===== config.mk =====
export PLATFORM = ihp-sg13g2
export DESIGN_NAME = dmem_byte_port_flat
export DESIGN_NICKNAME = d
export VERILOG_FILES = /design/src/rtl/dmem_byte_port_if.sv /design/src/rtl/dmem_byte_port.sv /design/src/flat_wrapper.sv
export SDC_FILE = /design/constraint.sdc
export NUM_CORES = 1
export LEC_CHECK = 0
export ABC_AREA = 1
export ABC_CLOCK_PERIOD_IN_PS = 3000
export BUFFER_PORTS_ARGS = -buffer_cell sg13g2_buf_2
export CORE_AREA = 18 18 161 164
export DETAILED_ROUTE_END_ITERATION = 6
export DIE_AREA = 0 0 179 182
export PLACE_DENSITY_LB_ADDON = 0.05
export SLEW_MARGIN = 20
export SYNTH_ARGS = -nofsm -noshare
export SYNTH_HDL_FRONTEND = slang
export SYNTH_SLANG_ARGS = --single-unit
export TNS_END_PERCENT = 1

===== constraint.sdc =====
create_clock -name clk -period 3 [get_ports clk]
set_clock_uncertainty 0.2 [all_clocks]
set_input_delay 0.15 -clock clk [delete_from_list [all_inputs] [get_ports clk]]
set_output_delay 0.15 -clock clk [all_outputs]
set_load 0.005 [all_outputs]

===== src/rtl/dmem_byte_port_if.sv =====
// -----------------------------------------------------------------------------
// dmem_byte_port_if
//
// Bundles every signal between the load/store unit, the byte sequencer and the
// byte-wide data SRAM.
//
// Parameters:
//   MEM_AW           SRAM byte-address width (default 16)
//
// Request side (LSU -> port):
//   req_valid, req_we, req_size[1:0], req_addr[31:0],
//   store_data_byte[7:0], store_data_half[15:0], store_data_word[31:0]
// Request side (port -> LSU):
//   req_ready
// Response side (port -> LSU):
//   resp_valid, resp_err, r_data_byte[7:0], r_data_half[15:0], r_data_word[31:0]
// SRAM side (port -> SRAM):
//   mem_addr[MEM_AW-1:0], mem_en, mem_we, mem_wdata[7:0]
// SRAM side (SRAM -> port):
//   mem_rdata[7:0]
//
// Modports:
//   slave   the sequencer's view (dmem_byte_port)
//   master  the environment's view (LSU plus SRAM)
// -----------------------------------------------------------------------------
interface dmem_byte_port_if #(
   parameter int MEM_AW = 16
) ();

   logic              req_valid;
   logic              req_ready;
   logic              req_we;
   logic [1:0]        req_size;
   logic [31:0]       req_addr;
   logic [7:0]        store_data_byte;
   logic [15:0]       store_data_half;
   logic [31:0]       store_data_word;

   logic              resp_valid;
   logic              resp_err;
   logic [7:0]        r_data_byte;
   logic [15:0]       r_data_half;
   logic [31:0]       r_data_word;

   logic [MEM_AW-1:0] mem_addr;
   logic              mem_en;
   logic              mem_we;
   logic [7:0]        mem_wdata;
   logic [7:0]        mem_rdata;

   modport slave (
      input  req_valid, req_we, req_size, req_addr,
             store_data_byte, store_data_half, store_data_word,
             mem_rdata,
      output req_ready, resp_valid, resp_err,
             r_data_byte, r_data_half, r_data_word,
             mem_addr, mem_en, mem_we, mem_wdata
   );

   modport master (
      output req_valid, req_we, req_size, req_addr,
             store_data_byte, store_data_half, store_data_word,
             mem_rdata,
      input  req_ready, resp_valid, resp_err,
             r_data_byte, r_data_half, r_data_word,
             mem_addr, mem_en, mem_we, mem_wdata
   );

endinterface


===== src/rtl/dmem_byte_port.sv =====
// -----------------------------------------------------------------------------
// dmem_byte_port
//
// Sequencer between the load/store unit and a byte-wide synchronous SRAM.
// Accepts one load or store at a time and splits it into 1, 2 or 4 single-byte
// beats at consecutive (wrapping) SRAM addresses, most significant byte first.
// Load bytes are shifted into a 32-bit register in memory order, so the byte
// at req_addr ends up in the top byte of the selected result width.
//
// Ports:
//   clk   sole clock, rising edge
//   rst   asynchronous, active-high reset; aborts any transaction in flight
//   bus   dmem_byte_port_if.slave (request, response and SRAM signals)
//
// Optional feature (compile-time macro):
//   DMEM_MISALIGN_CHECK_EN  when defined, misaligned half/word requests are
//                           rejected with resp_valid+resp_err one cycle after
//                           accept and never touch the SRAM. When undefined,
//                           resp_err is tied low and misaligned requests run
//                           as ordinary byte beats at the raw addresses.
// -----------------------------------------------------------------------------
module dmem_byte_port #(
   parameter int MEM_AW = 16
) (
   input  logic            clk,
   input  logic            rst,
   dmem_byte_port_if.slave bus
);

   typedef enum logic [1:0] {
      S_IDLE  = 2'd0,
      S_BEAT  = 2'd1,
      S_DRAIN = 2'd2,
      S_RESP  = 2'd3
   } state_e;

   state_e            state_q,     state_d;
   logic [1:0]        beat_q,      beat_d;      // current beat index k
   logic [1:0]        last_q,      last_d;      // index of the final beat (N-1)
   logic              we_q,        we_d;
   logic [31:0]       sdata_q,     sdata_d;     // remaining store bytes, left-aligned
   logic [31:0]       rdata_q,     rdata_d;     // load assembly register
   logic              capture_q,   capture_d;   // mem_rdata holds a load byte this cycle
   logic              mem_en_q,    mem_en_d;
   logic              mem_we_q,    mem_we_d;
   logic [MEM_AW-1:0] mem_addr_q,  mem_addr_d;
   logic [7:0]        mem_wdata_q, mem_wdata_d;

   logic [1:0]        req_last;
   logic [31:0]       req_sdata;
   logic              misalign;

   // Address bits above the SRAM width are intentionally discarded.
   logic              unused_addr_hi;
   assign unused_addr_hi = ^bus.req_addr[31:MEM_AW];

`ifdef DMEM_MISALIGN_CHECK_EN
   logic err_q, err_d;
   assign misalign = ((bus.req_size == 2'd1) && bus.req_addr[0]) ||
                     (bus.req_size[1] && (bus.req_addr[1:0] != 2'b00));
`else
   assign misalign = 1'b0;
`endif

   // Beat count minus one and store data left-aligned so that beat k always
   // takes bits [31:24] of a register shifted left by 8 per beat.
   always_comb begin
      // NOTE: every combinational output gets a default first so no path
      // leaves it unassigned and no latch is inferred.
      req_last  = 2'd3;
      req_sdata = bus.store_data_word;
      case (bus.req_size)
         2'd0: begin
            req_last  = 2'd0;
            req_sdata = {bus.store_data_byte, 24'h000000};
         end
         2'd1: begin
            req_last  = 2'd1;
            req_sdata = {bus.store_data_half, 16'h0000};
         end
         default: ;
      endcase
   end

   always_comb begin
      state_d     = state_q;
      beat_d      = beat_q;
      last_d      = last_q;
      we_d        = we_q;
      sdata_d     = sdata_q;
      rdata_d     = rdata_q;
      capture_d   = mem_en_q & ~mem_we_q;
      mem_en_d    = 1'b0;
      mem_we_d    = 1'b0;
      mem_addr_d  = mem_addr_q;
      mem_wdata_d = 8'h00;
`ifdef DMEM_MISALIGN_CHECK_EN
      err_d       = err_q;
`endif

      // A load byte requested last cycle is on mem_rdata now.
      if (capture_q) begin
         rdata_d = {rdata_q[23:0], bus.mem_rdata};
      end

      case (state_q)
         S_IDLE: begin
            if (bus.req_valid) begin
               we_d   = bus.req_we;
               last_d = req_last;
               beat_d = 2'd0;
`ifdef DMEM_MISALIGN_CHECK_EN
               err_d  = misalign;
`endif
               if (misalign) begin
                  state_d = S_RESP;
               end else begin
                  state_d     = S_BEAT;
                  mem_en_d    = 1'b1;
                  mem_we_d    = bus.req_we;
                  mem_addr_d  = bus.req_addr[MEM_AW-1:0];
                  mem_wdata_d = bus.req_we ? req_sdata[31:24] : 8'h00;
                  sdata_d     = {req_sdata[23:0], 8'h00};
                  if (!bus.req_we) begin
                     rdata_d = 32'h0;
                  end
               end
            end
         end
         S_BEAT: begin
            if (beat_q == last_q) begin
               state_d = we_q ? S_RESP : S_DRAIN;
            end else begin
               // Memory outputs are registered, so the next beat is set up
               // one cycle ahead; the address wraps at the top of the SRAM.
               beat_d      = beat_q + 2'd1;
               mem_en_d    = 1'b1;
               mem_we_d    = we_q;
               mem_addr_d  = mem_addr_q + MEM_AW'(1);
               mem_wdata_d = we_q ? sdata_q[31:24] : 8'h00;
               sdata_d     = {sdata_q[23:0], 8'h00};
            end
         end
         S_DRAIN: state_d = S_RESP;
         S_RESP:  state_d = S_IDLE;
         default: state_d = S_IDLE;
      endcase
   end

   // NOTE: sequential state uses non-blocking assignments so every flop
   // samples its _d value from before the edge.
   always_ff @(posedge clk or posedge rst) begin
      if (rst) begin
         state_q     <= S_IDLE;
         beat_q      <= 2'd0;
         last_q      <= 2'd0;
         we_q        <= 1'b0;
         sdata_q     <= 32'h0;
         rdata_q     <= 32'h0;
         capture_q   <= 1'b0;
         mem_en_q    <= 1'b0;
         mem_we_q    <= 1'b0;
         mem_addr_q  <= '0;
         mem_wdata_q <= 8'h00;
`ifdef DMEM_MISALIGN_CHECK_EN
         err_q       <= 1'b0;
`endif
      end else begin
         state_q     <= state_d;
         beat_q      <= beat_d;
         last_q      <= last_d;
         we_q        <= we_d;
         sdata_q     <= sdata_d;
         rdata_q     <= rdata_d;
         capture_q   <= capture_d;
         mem_en_q    <= mem_en_d;
         mem_we_q    <= mem_we_d;
         mem_addr_q  <= mem_addr_d;
         mem_wdata_q <= mem_wdata_d;
`ifdef DMEM_MISALIGN_CHECK_EN
         err_q       <= err_d;
`endif
      end
   end

   assign bus.req_ready   = (state_q == S_IDLE);
   assign bus.resp_valid  = (state_q == S_RESP);
`ifdef DMEM_MISALIGN_CHECK_EN
   assign bus.resp_err    = (state_q == S_RESP) & err_q;
`else
   assign bus.resp_err    = 1'b0;
`endif
   assign bus.r_data_word = rdata_q;
   assign bus.r_data_half = rdata_q[15:0];
   assign bus.r_data_byte = rdata_q[7:0];
   assign bus.mem_en      = mem_en_q;
   assign bus.mem_we      = mem_we_q;
   assign bus.mem_addr    = mem_addr_q;
   assign bus.mem_wdata   = mem_wdata_q;

endmodule


===== src/flat_wrapper.sv =====
// flat-port wrapper written by rule: the top's interface ports become plain ports
module dmem_byte_port_flat 
#(
   parameter int MEM_AW = 16
)
  (clk, rst, bus_req_valid, bus_req_we, bus_req_size, bus_req_addr, bus_store_data_byte, bus_store_data_half, bus_store_data_word, bus_mem_rdata, bus_req_ready, bus_resp_valid, bus_resp_err, bus_r_data_byte, bus_r_data_half, bus_r_data_word, bus_mem_addr, bus_mem_en, bus_mem_we, bus_mem_wdata);
  dmem_byte_port_if #(.MEM_AW(MEM_AW)) bus_i ();
  input  logic clk;
  input  logic rst;
  input wire logic [$bits(bus_i.req_valid)-1:0] bus_req_valid;
  input wire logic [$bits(bus_i.req_we)-1:0] bus_req_we;
  input wire logic [$bits(bus_i.req_size)-1:0] bus_req_size;
  input wire logic [$bits(bus_i.req_addr)-1:0] bus_req_addr;
  input wire logic [$bits(bus_i.store_data_byte)-1:0] bus_store_data_byte;
  input wire logic [$bits(bus_i.store_data_half)-1:0] bus_store_data_half;
  input wire logic [$bits(bus_i.store_data_word)-1:0] bus_store_data_word;
  input wire logic [$bits(bus_i.mem_rdata)-1:0] bus_mem_rdata;
  output wire logic [$bits(bus_i.req_ready)-1:0] bus_req_ready;
  output wire logic [$bits(bus_i.resp_valid)-1:0] bus_resp_valid;
  output wire logic [$bits(bus_i.resp_err)-1:0] bus_resp_err;
  output wire logic [$bits(bus_i.r_data_byte)-1:0] bus_r_data_byte;
  output wire logic [$bits(bus_i.r_data_half)-1:0] bus_r_data_half;
  output wire logic [$bits(bus_i.r_data_word)-1:0] bus_r_data_word;
  output wire logic [$bits(bus_i.mem_addr)-1:0] bus_mem_addr;
  output wire logic [$bits(bus_i.mem_en)-1:0] bus_mem_en;
  output wire logic [$bits(bus_i.mem_we)-1:0] bus_mem_we;
  output wire logic [$bits(bus_i.mem_wdata)-1:0] bus_mem_wdata;
  assign bus_i.req_valid = bus_req_valid;
  assign bus_i.req_we = bus_req_we;
  assign bus_i.req_size = bus_req_size;
  assign bus_i.req_addr = bus_req_addr;
  assign bus_i.store_data_byte = bus_store_data_byte;
  assign bus_i.store_data_half = bus_store_data_half;
  assign bus_i.store_data_word = bus_store_data_word;
  assign bus_i.mem_rdata = bus_mem_rdata;
  assign bus_req_ready = bus_i.req_ready;
  assign bus_resp_valid = bus_i.resp_valid;
  assign bus_resp_err = bus_i.resp_err;
  assign bus_r_data_byte = bus_i.r_data_byte;
  assign bus_r_data_half = bus_i.r_data_half;
  assign bus_r_data_word = bus_i.r_data_word;
  assign bus_mem_addr = bus_i.mem_addr;
  assign bus_mem_en = bus_i.mem_en;
  assign bus_mem_we = bus_i.mem_we;
  assign bus_mem_wdata = bus_i.mem_wdata;
  dmem_byte_port #(.MEM_AW(MEM_AW)) u_core (.clk(clk), .rst(rst), .bus(bus_i));
endmodule

===== ihp-sg13g2_excerpts/config.mk =====
# From ihp-sg13g2/config.mk (excerpt)
# The design's config.mk overrides what is set with ?=.
export DONT_USE_CELLS += \
sg13g2_lgcp_1 \
sg13g2_sighold \
sg13g2_slgcp_1 \
sg13g2_dfrbp_2
export IO_PLACER_V ?= Metal2
export IO_PLACER_H ?= Metal3
export CORE_MARGIN ?= 17.5
export PLACE_DENSITY ?= 0.65
export MIN_ROUTING_LAYER    ?= Metal2
export MAX_ROUTING_LAYER    ?= Metal5

===== ihp-sg13g2_excerpts/tech.lef =====
# From ihp-sg13g2/lef/sg13g2_tech.lef (excerpt)
LAYER Metal2
  TYPE ROUTING ;
  DIRECTION VERTICAL ;
  PITCH 0.48 ;
  WIDTH 0.20 ;
END Metal2
LAYER Metal3
  TYPE ROUTING ;
  DIRECTION HORIZONTAL ;
  PITCH 0.42 ;
  WIDTH 0.20 ;
END Metal3
LAYER Metal4
  TYPE ROUTING ;
  DIRECTION VERTICAL ;
  PITCH 0.48 ;
  WIDTH 0.20 ;
END Metal4
LAYER Metal5
  TYPE ROUTING ;
  DIRECTION HORIZONTAL ;
  PITCH 0.42 ;
  WIDTH 0.20 ;
END Metal5
# From ihp-sg13g2/lef/sg13g2_stdcell.lef (excerpt)
SITE CoreSite
  CLASS CORE ;
  SIZE 0.48 BY 3.78 ;
END CoreSite

===== ihp-sg13g2_excerpts/setRC.tcl =====
# From ihp-sg13g2/setRC.tcl (excerpt)
# Resistance in kohm and capacitance in pF, per um of wire. Final timing uses extracted values instead.
set_layer_rc -layer Metal2 -resistance 2.53519E-03 -capacitance 1.69121E-04
set_layer_rc -layer Metal3 -resistance 1.54329E-03 -capacitance 1.82832E-04
set_layer_rc -layer Metal4 -resistance 6.31424E-04 -capacitance 1.66454E-04
set_layer_rc -layer Metal5 -resistance 6.84051E-04 -capacitance 8.57431E-05
set_wire_rc -signal -resistance 2.07259E-03 -capacitance 1.73072E-04
set_wire_rc -clock -resistance 2.48603E-03 -capacitance 1.44812E-04

===== ihp-sg13g2_excerpts/cells.lib =====
/* An excerpt, not the whole library; the values are those that the flow read. It holds, for a
   selection of cell families, the type with the most instances after synthesis of run 1. It also
   covers part of the worst setup path after synthesis of run 1. Delay tables are given for some
   arcs of that path, cut to the rows and columns near its slews and loads. Other cells, attributes
   and tables are omitted. */
/* ihp-sg13g2/lib/sg13g2_stdcell_typ_1p20V_25C.lib */
library (sg13g2_stdcell_typ_1p20V_25C) {
  delay_model : table_lookup;
  capacitive_load_unit (1,pf);
  leakage_power_unit : "1pW";
  time_unit : "1ns";
  voltage_unit : "1V";
  nom_temperature : 25;
  nom_voltage : 1.2;
  operating_conditions (sg13g2_stdcell_typ_1p20V_25C) {
    process : 1;
    temperature : 25;
    voltage : 1.2;
  }
  lu_table_template (TIMING_DELAY_7x7ds1) {
    variable_1 : input_net_transition;
    variable_2 : total_output_net_capacitance;
  }
  cell (sg13g2_a21oi_1) {
    area : 9.072;
    cell_leakage_power : 114.477;
    pin (Y) {
      direction : "output";
      function : "!((A1*A2)+B1)";
    }
    pin (A1) {
      direction : "input";
      capacitance : 0.00301392;
    }
    pin (A2) {
      direction : "input";
      capacitance : 0.00304949;
    }
    pin (B1) {
      direction : "input";
      capacitance : 0.00287829;
    }
  }
  cell (sg13g2_dfrbpq_1) {
    area : 48.9888;
    cell_leakage_power : 510.516;
    pin (Q) {
      direction : "output";
      function : "IQ";
      timing () {
        related_pin : "CLK";
        timing_sense : non_unate;
        timing_type : rising_edge;
        cell_rise (TIMING_DELAY_7x7ds1) {
          index_1 ("0.0186, 0.0966");
          index_2 ("0.001, 0.0234");
          values ( \
            "0.156312, 0.221556", \
            "0.193883, 0.259702" \
          );
        }
      }
    }
    pin (CLK) {
      direction : "input";
      capacitance : 0.00276968;
    }
    pin (D) {
      direction : "input";
      capacitance : 0.00141962;
    }
    pin (RESET_B) {
      direction : "input";
      capacitance : 0.00508666;
    }
    ff (IQ,IQN) {
      clear : "RESET_B'";
      clocked_on : "CLK";
      next_state : "D";
    }
  }
  cell (sg13g2_nand2_1) {
    area : 7.2576;
    cell_leakage_power : 81.2456;
    pin (Y) {
      direction : "output";
      function : "!(A*B)";
      timing () {
        related_pin : "A";
        timing_sense : negative_unate;
        timing_type : combinational;
        cell_rise (TIMING_DELAY_7x7ds1) {
          index_1 ("0.0186, 0.0966, 0.174");
          index_2 ("0.001, 0.0234, 0.039");
          values ( \
            "0.022718, 0.0868603, 0.130096", \
            "0.0437056, 0.129513, 0.174291", \
            "0.0541793, 0.163308, 0.213434" \
          );
        }
        cell_fall (TIMING_DELAY_7x7ds1) {
          index_1 ("0.0186, 0.0966, 0.174, 0.3294");
          index_2 ("0.001, 0.0234");
          values ( \
            "0.0301493, 0.124142", \
            "0.0529312, 0.165599", \
            "0.0657727, 0.201198", \
            "0.083334, 0.257155" \
          );
        }
      }
    }
    pin (A) {
      direction : "input";
      capacitance : 0.00288593;
    }
    pin (B) {
      direction : "input";
      capacitance : 0.00297812;
    }
  }
  cell (sg13g2_nand2_2) {
    area : 10.8864;
    pin (Y) {
      direction : "output";
      function : "!(A*B)";
      timing () {
        related_pin : "B";
        timing_sense : negative_unate;
        timing_type : combinational;
        cell_fall (TIMING_DELAY_7x7ds1) {
          index_1 ("0.0186, 0.0966");
          index_2 ("0.001, 0.0468");
          values ( \
            "0.0335398, 0.133185", \
            "0.0573555, 0.170153" \
          );
        }
      }
    }
    pin (A) {
      direction : "input";
      capacitance : 0.00559162;
    }
    pin (B) {
      direction : "input";
      capacitance : 0.00571313;
    }
  }
  cell (sg13g2_nand3_1) {
    area : 9.072;
    pin (Y) {
      direction : "output";
      function : "!(A*B*C)";
      timing () {
        related_pin : "A";
        timing_sense : negative_unate;
        timing_type : combinational;
        cell_fall (TIMING_DELAY_7x7ds1) {
          index_1 ("0.0186, 0.0966");
          index_2 ("0.001, 0.0234");
          values ( \
            "0.0439296, 0.180243", \
            "0.0694206, 0.217081" \
          );
        }
      }
    }
    pin (A) {
      direction : "input";
      capacitance : 0.00287977;
    }
    pin (B) {
      direction : "input";
      capacitance : 0.00300949;
    }
    pin (C) {
      direction : "input";
      capacitance : 0.00297917;
    }
  }
  cell (sg13g2_nand4_1) {
    area : 10.8864;
    pin (Y) {
      direction : "output";
      function : "!(A*B*C*D)";
      timing () {
        related_pin : "A";
        timing_sense : negative_unate;
        timing_type : combinational;
        cell_fall (TIMING_DELAY_7x7ds1) {
          index_1 ("0.0186, 0.0966, 0.174, 0.3294");
          index_2 ("0.001, 0.0234");
          values ( \
            "0.0571422, 0.23621", \
            "0.0832838, 0.269501", \
            "0.101703, 0.302745", \
            "0.128065, 0.362824" \
          );
        }
      }
    }
    pin (A) {
      direction : "input";
      capacitance : 0.00287103;
    }
    pin (B) {
      direction : "input";
      capacitance : 0.00301034;
    }
    pin (C) {
      direction : "input";
      capacitance : 0.00302907;
    }
    pin (D) {
      direction : "input";
      capacitance : 0.00299934;
    }
  }
  cell (sg13g2_nor3_2) {
    area : 16.3296;
    pin (Y) {
      direction : "output";
      function : "!(A+B+C)";
      timing () {
        related_pin : "C";
        timing_sense : negative_unate;
        timing_type : combinational;
        cell_rise (TIMING_DELAY_7x7ds1) {
          index_1 ("0.0186, 0.0966, 0.174, 0.3294");
          index_2 ("0.001, 0.0468, 0.078");
          values ( \
            "0.0462979, 0.253526, 0.390759", \
            "0.0695274, 0.282839, 0.420789", \
            "0.0837911, 0.313448, 0.451341", \
            "0.103388, 0.372808, 0.514885" \
          );
        }
      }
    }
    pin (A) {
      direction : "input";
      capacitance : 0.00575969;
    }
    pin (B) {
      direction : "input";
      capacitance : 0.0057518;
    }
    pin (C) {
      direction : "input";
      capacitance : 0.00557185;
    }
  }
}

# Use of the excerpt's cells after synthesis of run 1
# synth_cells_by_type
cell	n	area_um2
nand2_1	141	1023.3
dfrbpq_1	90	4409.0
a21oi_1	61	553.4
nand3_1	24	217.7
nor3_2	3	49.0
nand4_1	3	32.7
nand2_2	1	10.9
types not in the excerpt (16)	208	1670.3
all cells	531	7966.2

# Slew, load and delay along the worst setup path after synthesis of run 1
# Ideal clock, no wire load.
# synth_launch
path_kind	register to register
launch_clock_arrival_ns	0.0000
# synth_path_arcs
cell	pins	edges	input_transition_ns	fanout	load_cap_pF	cell_delay_ns	t_out_ns
dfrbpq_1	CLK to Q	rise to rise	0.0000	3	0.0140	0.1850	0.1850
nand2_2	B to Y	rise to fall	0.0669	3	0.0112	0.0724	0.2574
nor3_2	C to Y	fall to rise	0.0531	2	0.0058	0.0787	0.3361
nand4_1	A to Y	rise to fall	0.0778	4	0.0139	0.1833	0.5194
nor3_2	C to Y	fall to rise	0.1892	3	0.0087	0.1252	0.6446
nand4_1	A to Y	rise to fall	0.1145	3	0.0111	0.1727	0.8173
nor3_2	C to Y	fall to rise	0.1649	4	0.0145	0.1494	0.9667
nand2_1	A to Y	rise to fall	0.1440	1	0.0028	0.0712	1.0379
nand2_1	A to Y	fall to rise	0.0514	1	0.0029	0.0378	1.0757
nand3_1	A to Y	rise to fall	0.0317	1	0.0028	0.0596	1.1353
nand2_1	A to Y	fall to rise	0.0508	1	0.0029	0.0377	1.1730
nand2_1	A to Y	rise to fall	0.0316	1	0.0014	0.0358	1.2088
# synth_path_end
t_arrival_ns	1.2088
required_ns	2.6809
path_slack_ns	1.4721

==> results.md, run 1 <==
- Status: finished, violations left
- Failing checks: max-fanout violations
- Die Width: 179 um
- Worst Max-Slew Pin Slew: ~0.33 ns
- Placed inst area: ~0.0094 sq mm
- Relative slew slack: 0.869
- Largest family of logic cells by synthesized area: simple AND/OR/NAND/NOR gates
- Synth Register Bits: 90
- Max-slew violations: 0
- Max-fanout violation count: 1
- Nature of the critical path startpoint: flip-flop
- Yosys warns: 1
- Vias: between 4000 and 5000
- Clock transition at the registers of the reported paths: 0.03 ns
- Power density over the cells: about 470 mW/mm^2
- Routed len/inst: ~24 um
- Area contributors post-synth: dfrbpq_1 (55%), nand2_1 (13%), a21oi_1 (6.9%)
- FMAX: ~0.54 GHz
- Nets@finish: 895
- Detailed Place HPWL: approximately 15000 um
- Design area: ~0.011 sq mm
- Number of nets with antenna violations after routing: 0
- Setup TNS: 0 ns
- Die height: between 150 and 200 um
- RSZ-0062 raised after global routing: no
- I/O Buffers: between 150 and 200
- CTS tree: done
- Multi-input gate area: around 0.0028 sq mm
- Worst Hold Class: flip-flop to flip-flop
- CP arrival: 1.83 ns
- Peak VDD IR: approximately 7.4 mV
- Clk sinks: 90
- Mapped Area: roughly 0.008 sq mm
- Storage cell area: 0.00441 sq mm
- P_leak: 648 nW
- Standard-cell row count: 38
- Taps Inserted: 0
- Post-synth top area share: 0.553
- Simple-gate share of the synthesized area: 0.206
- Share of layout cells above drive strength 1: 0.240
- Seq/Total Area, Yosys: 0.553
- Worst Path Required: roughly 3 ns
- # diodes: 0
- Largest net degree at the start of global routing: 17
- CP endpoint kind: flip-flop
- Vias in the first global route: 4630
- Dominant synthesized flop cell: dfrbpq_1
- Max-cap violation count: 0
- Residual DRC count: 0
- Area grow syn2layout: 44.0%
- DIE AREA: between 0.03 and 0.04 sq mm
- CTS Root Cell: buf_8
- CTS Buf Count: 17
- Cell taking the most area after synthesis: dfrbpq_1
- GRT overflow: 0
- Worst skew pair latency: ~0.29 ns
- Clk buf depth: 2
- Critical path type: flip-flop to flip-flop
- Tcrit/Tclk final: 0.619
- GR Util All Layers: 0.0812
- First-pass iteration count of the detailed router: 4
- Core box area: 0.0205 sq mm
- H-tree depth: 4
- Synthesized Nets: 633
- Worst Path Max Fanout: 8
- Syn avg cell area: between 15 and 20 sq um
- Final setup fails: 0
- Iteration-0 DRC Markers: 200
- Initial antenna violation count: 0
- Period minus WS final: 1.86 ns
- Fillers: approximately 1100
- Routed WL: roughly 19000 um
- Complex-gate fraction of the synthesized area: 0.142
- GPL Wtd Cong: approximately 0.53
- Starting Density: 0.389
- Commonest non-fill, non-tap cell in the layout: buf_2
- Xor and xnor area share after synthesis: 0.00547
- Mux contribution to synthesized area: 0
- Global-route wire length before repair: between 30000 and 40000 um
- Synth cell types: 23
- Syn Inst Count: about 530
- Ports: around 190
- Routed vias/inst: about 5.3
- Most frequent cells in the layout: buf_2 (169), nand2_1 (141), dfrbpq_1 (90)
- Final hold violations: 0
## state kept, by name (all words and copies together), names as in the netlist, 2 cells and up
name / flops
u_core.bus.mem_wdata: 8
u_core.state_q: 2
u_core.sdata_q: 24
u_core.bus.mem_addr: 16
u_core.last_q: 2
u_core.beat_q: 2
u_core.bus.r_data_word: 32
## worst paths after layout
check	from	endpoint	slack [ns]	cells after the start
max reg2reg	u_core.state_q[0]	u_core.sdata_q[29]	1.14	9
max in group asynchronous	rst	u_core.bus.mem_wdata[5]	1.54	6
min	u_core.bus.mem_we	u_core.capture_q	0.05	1
min in group asynchronous	rst	u_core.bus.r_data_word[1]	0.34	3
min reg2reg	u_core.bus.mem_we	u_core.capture_q	0.05	1
max	u_core.state_q[0]	u_core.sdata_q[29]	1.14	9
## cells in the mapped netlist (2+ instances only)
library cell	n
nand2_1	141
dfrbpq_1	90
a21oi_1	61
inv_1	55
buf_1	47
o21ai_1	36
nand3_1	24
nor2_1	24
a22oi_1	21
and3_1	5
buf_4	4
nand2b_1	3
nand4_1	3
nor2b_1	3
nor3_2	3
xor2_1	3
a21o_1	2
## logic make-up (layout without fill, tap and decap cells)
kind of cell	Yosys count	in the layout
AO/OA/AOI/OAI	120	120
XOR/XNOR	3	3
buffers and inverters	108	374
flip-flops	90	90
other	1	1
AND/OR/NAND/NOR	209	209
## cell type report
cell class	instances	share of cell area
Clock buffer	17	0.0653
Tie cell	1	0.000633
Clock inverter	6	0.00285
Inverter	56	0.0267
Sequential cell	90	0.384
Multi-Input combinational cell	332	0.246
Timing Repair Buffer	295	0.274
## per-layer routing
| metal | routed length [um] | share of wire | global-route usage | vias up |
|---|---|---|---|---|
| Metal1 | - | - | - | 2292 |
| Metal2 | 10300 | 0.53 | 0.197 | 1888 |
| Metal3 | 8730 | 0.45 | 0.133 | 65 |
| Metal4 | 334 | 0.017 | 0 | 0 |
| Metal5 | 0 | 0 | 0 | - |
## worst max-delay path: stages, from the launching register on
cell	delay [ns]
dfrbpq_1	0.18
inv_1	0.05
nor2_1	0.05
buf_1	0.15
nor2_1	0.27
buf_1	0.23
nand2_1	0.08
and3_1	0.09
dlygate4sd3_1	0.38
a21oi_1	0.06
## stage by stage
| step | std cells | hold WS [ns] | setup slack [ns] | power [mW] | util |
|---|---|---|---|---|---|
| 2_1_floorplan | 531 | 0.0354 | 0.887 | 3.52 | - |
| 3_3_place_gp | 697 | 0.0554 | 1.21 | 4.11 | 0.461 |
| 3_5_place_dp | 697 | 0.0539 | 1.17 | 4.13 | 0.461 |
| 4_1_cts | 797 | 0.0590 | 1.13 | 5.45 | 0.560 |
| 5_1_grt | 797 | 0.0757 | 0.963 | 5.74 | 0.560 |
| 6_report | 797 | 0.0539 | 1.14 | 5.40 | 0.560 |
## power by group
group	switching [mW]	internal [mW]
clock network	0.364	0.803
logic	0.844	0.754
registers	0.234	2.40
## repair_timing
| item | 4_1_cts | 5_1_grt |
|---|---|---|
| hold buffers | 77 | 0 |
| gates resized for setup | 0 | 0 |
| setup buffers | 0 | 0 |
| hold endpoints to repair | 64 | 0 |
Note: power is estimated with default switching activity, not from simulation.
==> run 2, diff against run 1 <==
--- a/config.mk
+++ b/config.mk
@@ -6,7 +6,7 @@
 export NUM_CORES = 1
 export LEC_CHECK = 0
 export ABC_AREA = 1
-export ABC_CLOCK_PERIOD_IN_PS = 3000
+export ABC_CLOCK_PERIOD_IN_PS = 1800
 export BUFFER_PORTS_ARGS = -buffer_cell sg13g2_buf_2
 export CORE_AREA = 18 18 161 164
 export DETAILED_ROUTE_END_ITERATION = 6
==> constraint.sdc (replaced) <==
create_clock -name clk -period 1.8 [get_ports clk]
set_clock_uncertainty 0.2 [all_clocks]
set_input_delay 0.09 -clock clk [delete_from_list [all_inputs] [get_ports clk]]
set_output_delay 0.09 -clock clk [all_outputs]
set_load 0.005 [all_outputs]
==> run 2 against run 1 <==
  * The run still ends with max-fanout violations unresolved
  * Sequential cell count unchanged
  * Combinational power up 69%
  * Power up 67%
  * Global-route usage up 0.082 points
  * Register-to-register slack worse by 1.0 ns
  * Die area unchanged
  * Core utilization up 0.77 points
  * Maximum frequency up 9.5%
  * Hold slack worse by 0.0039 ns
  * Cell area up 1.4%
  * Clock power up 67%
==> results.md, run 2 (synthesized netlist as in run 1, its figures left out) <==
- Largest net degree at the start of global routing: 17 (unchanged)
- CTS Root Cell: buf_8
- Iteration-0 DRC Markers: 173 (-14%)
- Ports: 187 (unchanged)
- Area grow syn2layout: 46.0%
- CTS Buf Count: 17 (unchanged)
- Detailed Place HPWL: 15300 um (+2.3%)
- Peak VDD IR: 13.8 mV (+88%)
- Setup TNS: 0 ns (unchanged)
- Final hold violations: 0 (unchanged)
- Nets@finish: 910 (+1.7%)
- Failing checks: max-fanout violations
- GR Util All Layers: 0.0820 (+0.000816)
- Number of nets with antenna violations after routing: 0 (unchanged)
- Global-route wire length before repair: 30600 um (+0.47%)
- Clk sinks: 90 (unchanged)
- Most frequent cells in the layout: buf_2 (177), nand2_1 (141), dfrbpq_1 (90)
- Clk buf depth: 2 (unchanged)
- Routed len/inst: 24.2 um (-0.67%)
- Die height: 182 um (unchanged)
- H-tree depth: 4 (unchanged)
- Routed vias/inst: 5.29 (-0.69%)
- Residual DRC count: 0 (unchanged)
- GRT overflow: 0 (unchanged)
- Power density over the cells: 776 mW/mm^2 (+65%)
- Starting Density: 0.389 (unchanged)
- Core box area: 0.0205 sq mm (unchanged)
- Taps Inserted: 0 (unchanged)
- I/O Buffers: 169 (unchanged)
- Final setup fails: 0 (unchanged)
- Standard-cell row count: 38 (unchanged)
- # diodes: 0 (unchanged)
- Worst Max-Slew Pin Slew: 0.357 ns (+0.0294 ns)
- WL Metal4: 462 um (+38%)
- Max-cap violation count: 0 (unchanged)
- First-pass iteration count of the detailed router: 4 (unchanged)
- Status: finished, violations left
- Worst Hold Class: flip-flop to flip-flop
- Nature of the critical path startpoint: flip-flop
- Vias: 4295 (+1.2%)
- Max-fanout violation count: 1 (unchanged)
- Critical path type: flip-flop to flip-flop
- Core Util, Final: 0.568 (+0.00771)
- CTS tree: done
- Metal3 routed WL: 8880 um (+1.6%)
- Die Width: 179 um (unchanged)
- Period minus WS final: 1.69 ns (-0.161 ns)
- Initial antenna violation count: 0 (unchanged)
- Commonest non-fill, non-tap cell in the layout: buf_2
- Routed WL: 19700 um (+1.2%)
- FMAX: 0.590 GHz (+9.5%)
- CP endpoint kind: flip-flop
- Clock transition at the registers of the reported paths: 0.03 ns (about the same)
- Tcrit/Tclk final: 0.941 (+0.323)
- Max-slew violations: 0 (unchanged)
- GPL Wtd Cong: 0.535 (+0.79%)
- Relative slew slack: 0.858 (-0.0117)
- Worst Path Max Fanout: 4 (-4)
- RSZ-0062 raised after global routing: yes
- Worst skew pair latency: 0.30 ns (about the same)
- Metal2 wire length: 10300 um (-0.35%)
- Share of layout cells above drive strength 1: 0.254 (+0.0140)
- Max reg flops: 32 (unchanged)
- Worst Path Required: 1.78 ns (-1.19 ns)
- DIE AREA: 0.0326 sq mm (unchanged)
- P_leak: 639 nW (-1.4%)
- CP arrival: 1.68 ns (-0.15 ns)
- Vias in the first global route: 4648 (+0.39%)
-- run 2: cell count changes in the layout (fill, tap and decap cells not counted) --
cell and delta:
buf_2 +8, buf_1 +4, buf_4 +3, nor2_1 -2
nor2_2 +2, inv_1 -1, inv_2 +1, nor2b_1 -1
nor2b_2 +1
-- run 2: routing by layer --
metal | vias to the layer above | GRT usage | part of all wire
Metal1 | 2329 | - | -
Metal2 | 1920 | 0.195 | 0.52
Metal3 | 46 | 0.134 | 0.45
Metal4 | 0 | 0.00501 | 0.024
Metal5 | - | 0 | 0
-- run 2: worst max-delay path, cell delays in order (launching register included) --
cell	delay [ns]
dfrbpq_1	0.20
nand2_2	0.08
nor3_2	0.09
nand4_1	0.17
nor3_2	0.15
nand4_1	0.14
buf_2	0.12
nor3_2	0.13
nand2_1	0.08
nand2_1	0.04
nand3_1	0.07
nand2_1	0.05
nand2_1	0.04
-- run 2: repair_timing --
item / in CTS / in global routing
hold endpoints to repair: 67 / 0
endpoints found under the setup margin: 0 / 6
setup buffers: 0 / 3
gates resized for setup: 0 / 5
hold buffers: 77 / 0
-- run 2: stage by stage --
step                      hold slack, ns  instances  power [mW]  cell area [sq um]  setup slack [ns]
after floorplan                 -0.00688        531        5.86               7970             0.272
after global placement            0.0524        709        6.93               9550             0.161
after detailed placement          0.0438        709        6.99               9550             0.112
after CTS                         0.0601        809        9.11              11600            0.0387
after global routing              0.0724        812        9.61              11600           -0.0572
final                             0.0500        812        9.03              11600             0.106
-- run 2: path summary, 6_finish.rpt --
check | startpoint | to | slack [ns] | cells after the start
max | u_core.bus.mem_addr[1] | u_core.bus.mem_addr[15] | 0.11 | 12
min | u_core.bus.mem_we | u_core.capture_q | 0.05 | 1
max reg2reg | u_core.bus.mem_addr[1] | u_core.bus.mem_addr[15] | 0.11 | 12
min reg2reg | u_core.bus.mem_we | u_core.capture_q | 0.05 | 1
max in group asynchronous | rst | u_core.bus.r_data_word[27] | 0.68 | 5
min in group asynchronous | rst | u_core.sdata_q[11] | 0.20 | 3
-- run 2: where the power goes --
group	switching [mW]	total, mW	internal [mW]
Clock	0.608	1.95	1.34
Sequential	0.388	4.38	4.00
Combinational	1.44	2.70	1.26
Total	2.44	9.03	6.59
-- run 2: area by class of cell --
cell class	instances	area, sq um
Fill cell	1136	8850
Sequential cell	90	4410
Timing Repair Buffer	310	3290
Multi-Input combinational cell	332	2830
Clock buffer	17	749
Inverter	56	308
Clock inverter	6	32.7
Tie cell	1	7.26
==> run 3, diff against run 2 <==
--- a/config.mk
+++ b/config.mk
@@ -5,13 +5,13 @@
 export SDC_FILE = /design/constraint.sdc
 export NUM_CORES = 1
 export LEC_CHECK = 0
-export ABC_AREA = 1
 export ABC_CLOCK_PERIOD_IN_PS = 1800
 export BUFFER_PORTS_ARGS = -buffer_cell sg13g2_buf_2
-export CORE_AREA = 18 18 161 164
+export CORE_AREA = 18 18 167 170
 export DETAILED_ROUTE_END_ITERATION = 6
-export DIE_AREA = 0 0 179 182
+export DIE_AREA = 0 0 185 188
 export PLACE_DENSITY_LB_ADDON = 0.05
+export SETUP_SLACK_MARGIN = 0.3
 export SLEW_MARGIN = 20
 export SYNTH_ARGS = -nofsm -noshare
 export SYNTH_HDL_FRONTEND = slang
==> run 3 against run 2 <==
  * The run still ends with max-fanout violations unresolved
  * Sequential share of layout area down 1.8 points
  * Final cell count up 0.37%
  * Die area up 6.8%
  * Hold slack better by 0.019 ns
  * Routed wire length up 9.1%
  * Non-clock buffer count up 14
  * Largest cell class unchanged
  * Synthesized cell count up 1.3%
  * Critical endpoint is now u_core.bus.mem_wdata[0]
  * Largest power group unchanged
  * Highest routed layer unchanged
  * Sequential cell count unchanged
  * Register-to-register slack better by 0.21 ns
==> results.md, run 3 <==
- Status: finished, violations left
- Failing checks: max-fanout violations
- Design area: 0.0122 sq mm (+5.0%)
- Synth Register Bits: 90 (unchanged)
- GR Util All Layers: 0.0813 (-0.000796)
- Max-slew violations: 0 (unchanged)
- Clk sinks: 90 (unchanged)
- Vias: 4610 (+7.3%)
- Fillers: 1223 (+7.7%)
- Setup TNS: 0 ns (unchanged)
- Peak VDD IR: 8.46 mV (-39%)
- Nature of the critical path startpoint: input pin
- Mapped Area: 0.00866 sq mm (+8.7%)
- Tcrit/Tclk final: 0.828 (-0.113)
- Multi-input gate area: 0.00348 sq mm (+23%)
- Period minus WS final: 1.49 ns (-0.203 ns)
- Synth top cells by count: dfrbpq_1 (90), o21ai_1 (67), buf_1 (56), a21oi_1 (44), nor2_1 (41)
- Final Power: 9.41 mW (+4.2%)
- DIE AREA: 0.0348 sq mm (+6.8%)
- Area contributors post-synth: dfrbpq_1 (51%), o21ai_1 (7.0%), mux2_1 (5.7%)
- Hold slack: 0.0686 ns (+0.0187 ns)
- Hold depth: 1 (unchanged)
- Worst Path Max Fanout: 1 (-3)
- Most frequent cell after synthesis: dfrbpq_1
- Detailed Place HPWL: 16100 um (+5.5%)
- CTS Root Cell: buf_8
- Worst Path Required: 1.77 ns (about the same)
- Number of nets with antenna violations after routing: 0 (unchanged)
- RSZ-0062 raised after global routing: yes
- Seq/Total Area, Yosys: 0.509 (-0.0445)
- Commonest non-fill, non-tap cell in the layout: buf_2
- Syn Inst Count: 538 (+1.3%)
- R2R cell count: 7 (-5)
- Iteration-0 DRC Markers: 307 (+77%)
- Routed len/inst: 26.3 um (+8.7%)
- Relative slew slack: 0.856 (-0.00207)
- Worst skew pair latency: 0.29 ns (about the same)
- Starting Density: 0.396 (+0.00717)
- Clk buf depth: 2 (unchanged)
- GPL Wtd Cong: 0.504 (-5.6%)
- # diodes: 0 (unchanged)
- Post-synth top area share: 0.509 (-0.0445)
- Routed vias/inst: 5.66 (+6.9%)
- I/O Buffers: 169 (unchanged)
- CP endpoint kind: flip-flop
- Placed inst area: 0.0101 sq mm (+6.1%)
- Vias in the first global route: 4821 (+3.7%)
- Residual DRC count: 0 (unchanged)
- Standard-cell row count: 39 (+2.6%)
- Ports: 187 (unchanged)
- CTS tree: done
- Clock transition at the registers of the reported paths: 0.03 ns (about the same)
- Largest net degree at the start of global routing: 17 (unchanged)
- Max reg flops: 32 (unchanged)
- Core box area: 0.0219 sq mm (+6.8%)
- Yosys warns: 1 (unchanged)
- Initial antenna violation count: 0 (unchanged)
- CP arrival: 1.46 ns (-0.22 ns)
- Die height: 188 um (+3.3%)
- Power density over the cells: 770 mW/mm^2 (-0.77%)
- Final setup fails: 0 (unchanged)
- Synth cell types: 33 (+43%)
- Worst Hold Class: flip-flop to flip-flop
- Area grow syn2layout: 41.0%
- Storage cell area: 0.00441 sq mm (unchanged)
- Worst Max-Slew Pin Slew: 0.362 ns (+0.00519 ns)
- GRT overflow: 0 (unchanged)
- H-tree depth: 4 (unchanged)
- Most frequent cells in the layout: buf_2 (174), dfrbpq_1 (90), dlygate4sd3_1 (79)
- Share of layout cells above drive strength 1: 0.240 (-0.0132)
- Max-cap violation count: 0 (unchanged)
- FMAX: 0.671 GHz (+14%)
- Critical path type: input pin to flip-flop
- Routed WL: 21400 um (+9.1%)
- Max-fanout violation count: 1 (unchanged)
- P_leak: 693 nW (+8.4%)
- Syn avg cell area: 16.1 sq um (+7.3%)
- Die Width: 185 um (+3.4%)
- Final hold violations: 0 (unchanged)
- Taps Inserted: 0 (unchanged)
- First-pass iteration count of the detailed router: 4 (unchanged)
- Global-route wire length before repair: 32700 um (+6.7%)
- Synthesized Nets: 640 (+1.1%)
- Cell taking the most area after synthesis: dfrbpq_1
- Dominant synthesized flop cell: dfrbpq_1
- PnR worst setup slack: 0.309 ns (+0.203 ns)
- CTS Buf Count: 17 (unchanged)
- Dpl ws: 0.300 ns (+0.188 ns)
- Nets@finish: 913 (+0.33%)
## run 3: cell types whose count changed in the layout (fill, tap and decap cells not counted), sizes merged, moves of 16 or more
| cell | delta |
|---|---|
| a21oi | -16 |
| inv | -28 |
| mux2 | +27 |
| nand2 | -120 |
| nor2 | +19 |
| nor2b | +33 |
| o21ai | +31 |
## run 3: cells by family (layout without fill, tap and decap cells)
kind of cell              Yosys count  after routing  share of synthesized area
buffers and inverters              98            375                     0.0890
and+or+nand+nor                   176            176                      0.180
xor gates and xnor gates            3              3                    0.00503
muxes                              27             27                     0.0566
AOI/OAI and AO/OA                 143            143                      0.159
other                               1              1                   0.000838
DFF                                90             90                      0.509
## run 3: path summary, 6_finish.rpt
kind / from / to / slack (ns)
worst min-delay path: u_core.bus.mem_we / u_core.capture_q / 0.07
min in group asynchronous: rst / u_core.sdata_q[26] / 0.38
worst max register to register: u_core.state_q[1] / u_core.sdata_q[23] / 0.32
worst max-delay path: bus_store_data_word[24] / u_core.bus.mem_wdata[0] / 0.31
worst min register to register: u_core.bus.mem_we / u_core.capture_q / 0.07
max in group asynchronous: rst / u_core.bus.mem_addr[1] / 0.63
## run 3: power by group
group          switching [mW]  internal (mW)
Clock                   0.614           1.34
Combinational            1.62           1.53
Sequential              0.423           3.89
Total                    2.66           6.75
## run 3: final cells by class
cell class | count | area share
Clock buffer | 17 | 0.0613
Inverter | 28 | 0.0128
Clock inverter | 6 | 0.00267
Sequential cell | 90 | 0.361
Timing Repair Buffer | 324 | 0.277
Multi-Input combinational cell | 349 | 0.285
Tie cell | 1 | 0.000594
## run 3: worst max-delay path, stage by stage
cell and delay (ns):
dlygate4sd3_1 0.36, buf_2 0.08, nand2b_1 0.07, dlygate4sd3_1 0.38
o21ai_1 0.04, dlygate4sd3_1 0.40, o21ai_1 0.05
## run 3: stage by stage
step,utilization,instances
floorplan,-,538
detailed placement,0.463,712
CTS,0.558,814
global placement,0.463,712
finish,0.559,815
global route,0.559,815
## run 3: timing repair
item,4_1_cts,5_1_grt
setup buffers,0,1
resized for setup,1,0
hold buffers,79,0
endpoints found under the hold margin,69,0
endpoints found under the setup margin,2,38
## run 3: layer usage
layer | track usage | routed length, um | vias to the layer above
Metal4 | 0 | 315 | 0
Metal3 | 0.131 | 9520 | 68
Metal5 | 0 | 0 | -
Metal1 | - | - | 2456
Metal2 | 0.200 | 11600 | 2086
